==> src/rtl/mac_operand_feeder.sv <==
// rtl/mac_operand_feeder.sv - operand sequencer feeding a MAC block from two show-ahead FIFOs
// Clears the MAC, issues VEC_LEN paired pops, then holds the captured dot product on valid/ready.
module mac_operand_feeder #(
  parameter int DATA_WIDTH = 8,
  parameter int VEC_LEN    = 8
) (
  input  logic                      clk_i,
  input  logic                      rst_i,
  input  logic                      start_i,
  output logic                      busy_o,
  input  logic                      a_empty_i,
  input  logic [DATA_WIDTH-1:0]     a_data_i,
  output logic                      a_rden_o,
  input  logic                      b_empty_i,
  input  logic [DATA_WIDTH-1:0]     b_data_i,
  output logic                      b_rden_o,
  output logic                      mac_en_o,
  output logic                      mac_clr_o,
  output logic [DATA_WIDTH-1:0]     mac_ain_o,
  output logic [DATA_WIDTH-1:0]     mac_bin_o,
  input  logic [3*DATA_WIDTH-1:0]   mac_cout_i,
  output logic [3*DATA_WIDTH-1:0]   result_o,
  output logic                      result_valid_o,
  input  logic                      result_ready_i,
  output logic                      done_o
);
  localparam int CW = $clog2(VEC_LEN + 1);
  localparam int RW = 3 * DATA_WIDTH;
  localparam logic [CW-1:0] LAST_IDX = CW'(VEC_LEN - 1);

  localparam logic [2:0] S_IDLE  = 3'd0;
  localparam logic [2:0] S_CLEAR = 3'd1;
  localparam logic [2:0] S_RUN   = 3'd2;
  localparam logic [2:0] S_DRAIN = 3'd3;
  localparam logic [2:0] S_HOLD  = 3'd4;

  logic [2:0]    state_q, state_d;
  logic [CW-1:0] cnt_q, cnt_d;
  logic [RW-1:0] result_q, result_d;
  logic          valid_q, valid_d;
  logic          done_q, done_d;
  logic          issue;

  // Both FIFOs must have a word so the pair is always popped together.
  assign issue = (state_q == S_RUN) && !a_empty_i && !b_empty_i;

  assign busy_o         = (state_q != S_IDLE);
  assign mac_clr_o      = (state_q == S_CLEAR);
  assign mac_en_o       = issue;
  assign a_rden_o       = issue;
  assign b_rden_o       = issue;
  assign mac_ain_o      = issue ? a_data_i : '0;
  assign mac_bin_o      = issue ? b_data_i : '0;
  assign result_o       = result_q;
  assign result_valid_o = valid_q;
  assign done_o         = done_q;

  always_comb begin
    state_d  = state_q;
    cnt_d    = cnt_q;
    result_d = result_q;
    valid_d  = valid_q;
    done_d   = 1'b0;
    case (state_q)
      S_IDLE: begin
        if (start_i) state_d = S_CLEAR;
      end
      S_CLEAR: begin
        cnt_d   = '0;
        state_d = S_RUN;
      end
      S_RUN: begin
        if (issue) begin
          cnt_d = cnt_q + CW'(1);
          if (cnt_q == LAST_IDX) state_d = S_DRAIN;
        end
      end
      // The MAC output reflects the last product one cycle after its issue.
      S_DRAIN: begin
        result_d = mac_cout_i;
        valid_d  = 1'b1;
        state_d  = S_HOLD;
      end
      S_HOLD: begin
        if (result_ready_i) begin
          valid_d = 1'b0;
          done_d  = 1'b1;
          state_d = S_IDLE;
        end
      end
      default: state_d = S_IDLE;
    endcase
  end

  always_ff @(posedge clk_i) begin
    if (rst_i) begin
      state_q  <= S_IDLE;
      cnt_q    <= '0;
      result_q <= '0;
      valid_q  <= 1'b0;
      done_q   <= 1'b0;
    end else begin
      state_q  <= state_d;
      cnt_q    <= cnt_d;
      result_q <= result_d;
      valid_q  <= valid_d;
      done_q   <= done_d;
    end
  end
endmodule
==> config.mk <==
export PLATFORM = ihp-sg13g2
export DESIGN_NAME = mac_operand_feeder
export DESIGN_NICKNAME = d
export VERILOG_FILES = /design/src/rtl/mac_operand_feeder.sv
export SDC_FILE = /design/constraint.sdc
export NUM_CORES = 1
export LEC_CHECK = 0
export ABC_AREA = 1
export BUFFER_PORTS_ARGS = -buffer_cell sg13g2_buf_2
export CORE_MARGIN = 22
export CORE_UTILIZATION = 45
export DETAILED_ROUTE_END_ITERATION = 6
export PLACE_DENSITY_LB_ADDON = 0.12
export SYNTH_ARGS = -nofsm -noshare
export SYNTH_HDL_FRONTEND = slang
export SYNTH_SLANG_ARGS = --single-unit
==> constraint.sdc <==
create_clock -name clk_i -period 1.05 [get_ports clk_i]
set_input_delay 0.0525 -clock clk_i [delete_from_list [all_inputs] [get_ports clk_i]]
set_output_delay 0.0525 -clock clk_i [all_outputs]
set_load 0.03 [all_outputs]
==> metrics, run 1 <==
Core Util, Final=73.9%; pins over their fanout limit=0; sequential share of the synthesized area=52.4%; CP top delay family=simple AND/OR/NAND/NOR gates; total CTS buffers=9; Metal4 WL=61 um; minimum clock period=1.03 ns; post-route insts no fill=369; Tot GR Track Use=6.52%; HPWL Detailed=5.96 mm; FF-to-FF setup slack=0.05 ns; synth warn=1; H-tree depth reported by CTS=3; Pwr per Cell Area=660 nW/um^2; Worst-Margin Slew=0.210 ns; Metal2 Routed Length=4.86 mm; antenna-violating nets left=0; Cells after Synth=187; Req. time, crit path=1.00 ns; worst hold path type=primary input to flop; routed wl Metal3=2.82 mm; VDD IR-drop max=7.54 mV; # Taps=0; critical path, cell by cell=nor2_2 -> nand3_1 -> buf_2 -> nor2b_1 -> buf_2; nets=410; FF-to-FF End=cnt_q[1]$_SDFFE_PP0P_; FP Rows=21; TritonCTS clock tree=done; Overflow after GRT=0; number of diodes=0; Max Root-Sink Buffers=2; critical path type=flop to primary output; Pins Over Slew Limit=0; R2R Path Start=state_q[0]$_SDFFE_PP0P_; R2R cell count=9; outcome=finished, final reports clean; Core ar.=6550 um^2; DR DRC count=0; top sig layer=Metal4; WL per Instance=21.0 um; share of layout cells above drive strength 1=39.3%; Initial Util=47.1%; Fill cells=315; largest cells by area after synthesis=dfrbpq_1 (52%), a21oi_2 (8.9%), o21ai_1 (7.3%); Synth cell types=23; worst skew pair latency=0.22 ns; vias=1,651; period utilisation layout=97.9%; clock root cell=buf_4; I/O Pins=93; Mapped Area=3090 um^2; pin count of the biggest net entering global routing=9; Most common cell on crit path=buf_2; maxcap violations=0; RSZ-0062 raised after global routing=yes; mean post-synth cell area=16.5 um^2; initial DRC count=58; biggest area consumer among synthesized cells=dfrbpq_1; top_reg_cell synth=dfrbpq_1; Worst Setup Start Kind=flop; initial antenna violation count=0; CP arrival=0.98 ns; WL final=7.74 mm; drt pass-1 iters=4; maximum clock rate=973 MHz; global-route wire length before repair=11.1 mm; clock sink count=33; clk_skew=0.00294 ns; die width=127 um; Slew HR=91.6%; Vias/cell=4.47; count leader, synth=dfrbpq_1; leakage dissipation=142 nW; final hold vios=0; CP Buf/Inv Count=2; CP max stage delay=0.19 ns; # setup viols final=0; Die ar.=16,100 um^2; top post-synthesis cells by count=dfrbpq_1 (33), inv_1 (31), o21ai_1 (25); Fin Hold WS=0.00880 ns; Hold Crit Start=result_ready_i; dpl cells=316; Crit-path slowest cell=dfrbpq_2; GP Congestion=0.532; Die Y=127 um; area share of the largest cell type after synthesis=52.4%; port bufs=92; #FFs+latches synth=33; crit-path max FO=8; clk slew on worst S/H paths=0.04 ns; vias in the first global route=1,614; Worst Hold End=done_o$_SDFF_PP0_; area delta synth->final=56.8%; Worst Setup End Kind=primary output; WHS Path Cells=3
per-stage QoR:
| stage | total power [W] | area [um^2] | setup TNS [ns] | setup WS [ns] |
|---|---|---|---|---|
| 2_1_floorplan | 0.00228 | 3330 | 0 | 0.0582 |
| 3_3_place_gp | 0.00247 | 4140 | 0 | 0.105 |
| 3_5_place_dp | 0.00248 | 4140 | 0 | 0.0655 |
| 4_1_cts | 0.00317 | 4620 | 0 | 0.00832 |
| 5_1_grt | 0.00332 | 4840 | -1.02 | -0.0761 |
| 6_report | 0.00319 | 4840 | 0 | 0.0222 |
repair_timing:
action / in CTS / in global routing
pin swaps: 1 / 3
hold endpoints to repair: 15 / 10
hold buffers: 15 / 10
resized for setup: 3 / 8
endpoints found under the setup margin: 19 / 33
setup buffers: 8 / 5
placed cells by master, fill, tap and decap left out, types with 4 or more instances in the layout:
| cell type | instances |
|---|---|
| buf_2 | 98 |
| inv_1 | 38 |
| tiehi | 33 |
| dfrbpq_1 | 31 |
| o21ai_1 | 25 |
| dlygate4sd3_1 | 25 |
| a21oi_2 | 21 |
| buf_1 | 18 |
| nor2b_1 | 17 |
| nand2_1 | 11 |
| a21oi_1 | 10 |
| buf_4 | 10 |
| nor2_1 | 6 |
| nand3_1 | 5 |
| nand2_2 | 4 |
per-layer routing:
metal | GRT usage [%] | vias up
Metal5 | 0 | -
Metal4 | 0 | 0
Metal3 | 9.30 | 12
Metal2 | 17.9 | 695
Metal1 | - | 944
sequential cells by signal, summed over array words and instances (netlist names):
register,cells
cnt_q,4
done_o,1
result_o,24
result_valid_o,1
state_q,3
worst min-delay path: cells and delay by family:
| kind | cells | cell delay [ns] |
|---|---|---|
| buf+inv | 1 | 0.06 |
| simple gates | 2 | 0.07 |
where the power goes:
part / internal [W] / total, W / switching [W]
Clock: 0.000334 / 0.000638 / 0.000304
Combinational: 0.000293 / 0.000670 / 0.000377
Sequential: 0.00184 / 0.00188 / 0.0000406
Total: 0.00247 / 0.00319 / 0.000722
logic make-up (layout without fill, tap and decap cells):
kind of cell,after synthesis,in the layout,synth area share (%)
AO/OA/AOI/OAI,56,56,19.8
XOR/XNOR,2,2,0.940
buffers and inverters,45,195,12.8
flip-flops,33,33,52.4
other,1,33,0.235
AND/OR/NAND/NOR,50,50,13.9
cell type report:
| type | instances | area, um^2 | area share (%) |
|---|---|---|---|
| sequential | 33 | 1620 | 33.5 |
| tie | 33 | 240 | 4.95 |
| inverter | 34 | 194 | 4.01 |
| clock inverter | 7 | 38.1 | 0.787 |
| timing repair buffer | 145 | 1510 | 31.3 |
| multi-input combinational | 108 | 1100 | 22.8 |
| clock buffer | 9 | 131 | 2.70 |
worst max-delay path by stage:
stage	depth (start not counted)	slack, ns	to	startpoint
detailed placement	5	0.07	mac_ain_o[3]	state_q[0]$_SDFFE_PP0P_
floorplan	5	0.06	cnt_q[3]$_SDFFE_PP0P_	state_q[0]$_SDFFE_PP0P_
CTS	4	0.008	mac_ain_o[3]	state_q[1]$_SDFFE_PP0P_
global route	5	-0.08	mac_ain_o[3]	state_q[0]$_SDFFE_PP0P_
finish	5	0.02	mac_ain_o[3]	state_q[0]$_SDFFE_PP0P_
global placement	5	0.10	result_o[0]$_SDFFE_PP0P_	state_q[1]$_SDFFE_PP0P_
(Power assumes the default switching activity.)
==> run 2, diff against run 1 <==
- ABC_AREA: 1 -> unset
- CORE_MARGIN: 22 -> 25
- clock period: 1.05 -> 1.1 ns (I/O delays scaled with it)
==> run 2 against run 1 <==
- count of clock-buffer cells in the layout is the same
- clock power shrank 3.1%
- first-iteration DRC count grew 28%
- critical path depth grew 1
- highest routed layer unchanged
==> metrics, run 2 <==
Die ar.=18,000 um^2 (+12%); clock sink count=33 (unchanged); share of layout cells above drive strength 1=45.0% (+5.7 points); largest cells by area after synthesis=dfrbpq_1 (51%), a21oi_2 (9.1%), nand2_2 (7.5%); Cells after Synth=179 (-4.3%); Mapped Area=3200 um^2 (+3.5%); maximum clock rate=971 MHz; clk slew on worst S/H paths=0.04 ns (about the same); mean post-synth cell area=17.9 um^2 (+8.1%); initial antenna violation count=0 (unchanged); Die Y=134 um (+5.9%); Tot GR Track Use=5.91% (-0.61 points); Core ar.=6630 um^2 (+1.2%); biggest area consumer among synthesized cells=dfrbpq_1; dpl cells=307 (-2.8%); Overflow after GRT=0 (unchanged); vias in the first global route=1,645 (+1.9%); critical path type=flop to primary output; clock root cell=buf_4; GP Congestion=0.620 (+17%); #FFs+latches synth=33 (unchanged); maxcap violations=0 (unchanged); critical path, cell by cell=nor3_2 -> nand2_2 -> inv_4 -> buf_8 -> and2_1 -> buf_2; pin count of the biggest net entering global routing=9 (unchanged); nets=392 (-4.4%); Synth cell types=27 (+17%); Design Area, Final=4810 um^2 (-0.56%); # Taps=0 (unchanged); Fin Hold WS=0.00744 ns (-0.00136 ns); antenna-violating nets left=0 (unchanged); crit-path max FO=8 (unchanged); leakage dissipation=152 nW (+6.8%); VDD IR-drop max=3.98 mV (-47%); most common cell after layout, fill and taps aside=buf_2; Worst Setup Start Kind=flop; max reg flops=24 (unchanged); top_reg_cell synth=dfrbpq_1; final hold vios=0 (unchanged); total CTS buffers=9 (unchanged); Initial Util=48.2% (+1.1 points); CP max stage delay=0.20 ns (about the same); drt pass-1 iters=4 (unchanged); HPWL Detailed=6.32 mm (+6.0%); clk_skew=0.00347 ns (+0.000531 ns); period utilisation layout=93.6%; count leader, synth=dfrbpq_1; H-tree depth reported by CTS=3 (unchanged); area share of the largest cell type after synthesis=50.6% (-1.8 points); outcome=finished, final reports clean; FP Rows=21 (unchanged); minimum clock period=1.03 ns; Crit-path slowest cell=dfrbpq_2; Pins Over Slew Limit=0 (unchanged); die width=134 um (+5.9%); WL final=8.09 mm (+4.5%); Tot Pwr=0.00258 W (-19%); Req. time, crit path=1.04 ns (+0.04 ns); Worst-Margin Slew=0.183 ns (-0.0273 ns); top post-synthesis cells by count=dfrbpq_1 (33), nand2_1 (31), nand2_2 (22); # setup viols final=0 (unchanged); synth warn=1 (unchanged); Fill cells=303 (-3.8%); Max Root-Sink Buffers=2 (unchanged); port bufs=92 (unchanged); vias=1,642 (-0.55%); worst hold path type=primary input to flop; CP arrival=0.97 ns (about the same); Worst Setup End Kind=primary output; Pwr per Cell Area=536 nW/um^2 (-19%); worst skew pair latency=0.22 ns (about the same); TritonCTS clock tree=done; global-route wire length before repair=11.5 mm (+3.0%); post-route insts no fill=351 (-4.9%); initial DRC count=74 (+28%); R2R cell count=6 (-3); sequential share of the synthesized area=50.6% (-1.8 points); DR DRC count=0 (unchanged); WHS Path Cells=3 (unchanged); area delta synth->final=50.7%; DP Area=4150 um^2 (+0.22%); I/O Pins=93 (unchanged); most frequent cells in the layout=buf_2 (93), tiehi (33), dfrbpq_1 (32), nand2_1 (31), dlygate4sd3_1 (23); Vias/cell=4.68 (+4.6%); pins over their fanout limit=0 (unchanged); number of diodes=0 (unchanged); WL per Instance=23.0 um (+9.9%); Slew HR=92.7% (+1.1 points)
-- run 2: changes by cell type in the layout (fill, tap and decap cells not counted), moves of 16 or more --
cell / change
and2_1: +17
inv_1: -29
nand2_1: +20
nand2_2: +18
nor2b_1: -16
o21ai_1: -24
-- run 2: final timing paths --
path | start | end | slack (ns)
min | mac_cout_i[17] | result_o[17]$_SDFFE_PP0P_ | 0.007
max reg2reg | state_q[1]$_SDFFE_PP0P_ | result_o[23]$_SDFFE_PP0P_ | 0.10
min reg2reg | result_o[0]$_SDFFE_PP0P_ | result_o[0]$_SDFFE_PP0P_ | 0.30
max | state_q[0]$_SDFFE_PP0P_ | mac_bin_o[0] | 0.07
-- run 2: routing by layer --
metal | up-vias | track usage [%] | routed length (um)
Metal4 | 0 | 0 | 77
Metal2 | 717 | 14.6 | 4210
Metal1 | 911 | - | -
Metal5 | - | 0 | 0
Metal3 | 14 | 9.59 | 3810
-- run 2: stage by stage --
step / setup TNS (ns) / utilization, % / worst slack (ns)
after global routing: -0.0215 / 72.6 / -0.00525
after CTS: 0 / 69.9 / 0.000480
after global placement: 0 / 62.6 / 0.0925
after floorplan: 0 / - / 0.201
final: 0 / 72.6 / 0.0704
after detailed placement: 0 / 62.6 / 0.0693
-- run 2: timing repair --
item | 4_1_cts | 5_1_grt
hold buffers | 18 | 5
setup endpoints to repair | 14 | 28
setup buffers | 3 | 2
hold endpoints to repair | 19 | 5
gates resized for setup | 1 | 15
cloned | 0 | 0
pin swaps | 1 | 2
-- run 2: area by class of cell --
type | instances | area, um^2 | area share, %
multi-input cells | 128 | 1280 | 26.7
clock buffers | 9 | 131 | 2.71
inverters | 3 | 21.8 | 0.452
flip-flops and latches | 33 | 1620 | 33.6
tie cells | 33 | 240 | 4.98
repair buffers | 138 | 1480 | 30.8
clock inverters | 7 | 38.1 | 0.792
-- run 2: power breakdown --
group          total, W  switching, W  internal (W)
Clock          0.000618      0.000300      0.000319
Combinational  0.000300      0.000149      0.000152
Sequential      0.00166    0.00000807       0.00165
-- run 2: logic make-up (layout without fill, tap and decap cells) --
family,count (synthesis),count (layout),synth area share (%)
and+or+nand+nor,94,94,26.6
xor gates and xnor gates,3,3,1.36
other,1,33,0.227
buffers and inverters,17,157,9.03
DFF,33,33,50.6
AOI/OAI and AO/OA,31,31,12.2
-- run 2: worst max-delay path, delay by kind of cell (launching register included) --
kind / cells / cell delay [ns]
and+or+nand+nor: 3 / 0.29
DFF: 1 / 0.20
buffers and inverters: 3 / 0.27
==> run 3, diff against run 2 <==
- CORE_ASPECT_RATIO: unset -> 1.4
==> run 3 against run 2 <==
- power fell by 0.99%
- sequential power about the same
- critical path depth did not move
- via count shrank 5.3%
- critical endpoint is now mac_bin_o[7]
==> metrics, run 3 (synthesis gave the netlist of run 2 again) <==
Tot Pwr=0.00255 W (-0.99%); DR DRC count=0 (unchanged); die width=121 um (-9.7%); crit-path max FO=8 (unchanged); clock root cell=buf_4; Die ar.=18,100 um^2 (+0.66%); critical path type=flop to primary output; Pins Over Slew Limit=0 (unchanged); nets=383 (-2.3%); Worst Setup End Kind=primary output; vias=1,555 (-5.3%); Metal4 WL=36 um (-53%); clock sink count=33 (unchanged); total CTS buffers=9 (unchanged); Pwr per Cell Area=545 nW/um^2 (+1.8%); pins over their fanout limit=0 (unchanged); most common cell after layout, fill and taps aside=buf_2; RSZ-0062 raised after global routing=yes; most frequent cells in the layout=buf_2 (84), tiehi (33), dfrbpq_1 (32), nand2_1 (31), buf_4 (25); outcome=finished, final reports clean; setup tns final=0 ns (unchanged); initial antenna violation count=0 (unchanged); GP Congestion=0.598 (-3.5%); Overflow after GRT=0 (unchanged); worst skew pair latency=0.21 ns (about the same); # Taps=0 (unchanged); Place WS=0.111 ns (+0.0421 ns); Tot GR Track Use=6.06% (+0.15 points); max reg flops=24 (unchanged); maxcap violations=0 (unchanged); initial DRC count=68 (-8.1%); worst setup margin=0.0479 ns (-0.0225 ns); Most common cell on crit path=buf_4; global-route wire length before repair=11.6 mm (+0.82%); Core ar.=6670 um^2 (+0.57%); number of diodes=0 (unchanged); Crit-path slowest cell=dfrbpq_2; clk_skew=0.00439 ns (+0.000918 ns); drt pass-1 iters=4 (unchanged); area delta synth->final=46.6%; Worst-Margin Slew=0.195 ns (+0.0129 ns); clk slew on worst S/H paths=0.04 ns (about the same); Design Area, Final=4680 um^2 (-2.7%); Max Root-Sink Buffers=2 (unchanged); WL per Instance=23.5 um (+1.9%); HPWL Detailed=6.53 mm (+3.4%); Metal2 Routed Length=4.79 mm (+14%); Initial Util=47.9% (-0.28 points); Worst Setup SP=state_q[0]$_SDFFE_PP0P_; routed wl Metal3=3.20 mm (-16%); CP max stage delay=0.20 ns (about the same); DP Area=4130 um^2 (-0.52%); I/O Pins=93 (unchanged); Fill cells=339 (+12%); Req. time, crit path=1.04 ns (about the same); Slew HR=92.2% (-0.51 points); Vias/cell=4.55 (-2.8%); VDD IR-drop max=8.12 mV (+100%); CP arrival=1.00 ns (+0.03 ns); H-tree depth reported by CTS=3 (unchanged); worst hold path type=primary input to flop; leakage dissipation=154 nW (+1.8%); period utilisation layout=95.6% (+2.0 points); WL final=8.03 mm (-0.69%); final hold vios=0 (unchanged); port bufs=92 (unchanged); share of layout cells above drive strength 1=45.6% (+0.60 points); CP top delay family=simple AND/OR/NAND/NOR gates; maximum clock rate=951 MHz (-2.1%); Hold Crit Start=mac_cout_i[23]; minimum clock period=1.05 ns (+0.0225 ns); antenna-violating nets left=0 (unchanged); critical path, cell by cell=nor3_2 -> nand2_2 -> inv_4 -> buf_4 -> and2_1 -> buf_4; pin count of the biggest net entering global routing=9 (unchanged); # setup viols final=0 (unchanged); vias in the first global route=1,672 (+1.6%); TritonCTS clock tree=done; FP Rows=25 (+19%); CP Buf/Inv Count=3 (unchanged); R2R Path Start=state_q[1]$_SDFFE_PP0P_; Die Y=150 um (+11%); Worst Setup Start Kind=flop
## run 3: changes by cell type in the layout (fill, tap and decap cells not counted)
cell and change:
buf_4 +11, dlygate4sd3_1 -7, buf_8 -4, buf_2 -9
## run 3: power by group
group / switching, W / total, W / internal (W)
clock: 0.000293 / 0.000611 / 0.000318
combinational: 0.000145 / 0.000281 / 0.000135
sequential: 0.00000905 / 0.00166 / 0.00165
## run 3: layer usage
metal   GRT usage, %  up-vias  part of all wire (%)
Metal1             -      890                     -
Metal2          16.1      655                    60
Metal3          8.93       10                    40
Metal4             0        0                  0.45
Metal5             0        -                     0
## run 3: layout make-up
type | count | area (um^2) | area share (%)
clock inverters | 7 | 38.1 | 0.814
inverters | 3 | 21.8 | 0.465
repair buffers | 129 | 1350 | 28.8
multi-input cells | 128 | 1280 | 27.4
flip-flops and latches | 33 | 1620 | 34.6
tie cells | 33 | 240 | 5.11
clock buffers | 9 | 131 | 2.79
## run 3: repair_timing
action	CTS	global route
pin swaps	1	2
setup buffers	3	1
endpoints found under the hold margin	5	11
endpoints found under the setup margin	15	20
resized for setup	4	16
hold buffers	5	11
## run 3: worst min-delay path: stages
cell     delay, ns
buf_2         0.06
nand2_2       0.03
a21oi_2       0.04
## run 3: per-stage QoR
step                      hold slack, ns  cells  utilization [%]
after floorplan                    0.151    211                -
after global placement             0.222    306             61.9
after detailed placement           0.223    306             61.9
after CTS                       0.000567    330             66.2
after global routing         -0.00000291    342             70.2
final                            0.00762    342             70.2
## run 3: final timing paths
kind | slack, ns | to | cells past startpoint
setup / recovery | 0.05 | mac_bin_o[7] | 6
hold / removal | 0.008 | result_o[23]$_SDFFE_PP0P_ | 3
setup reg to reg | 0.13 | result_o[9]$_SDFFE_PP0P_ | 6
hold reg to reg | 0.31 | result_o[18]$_SDFFE_PP0P_ | 2
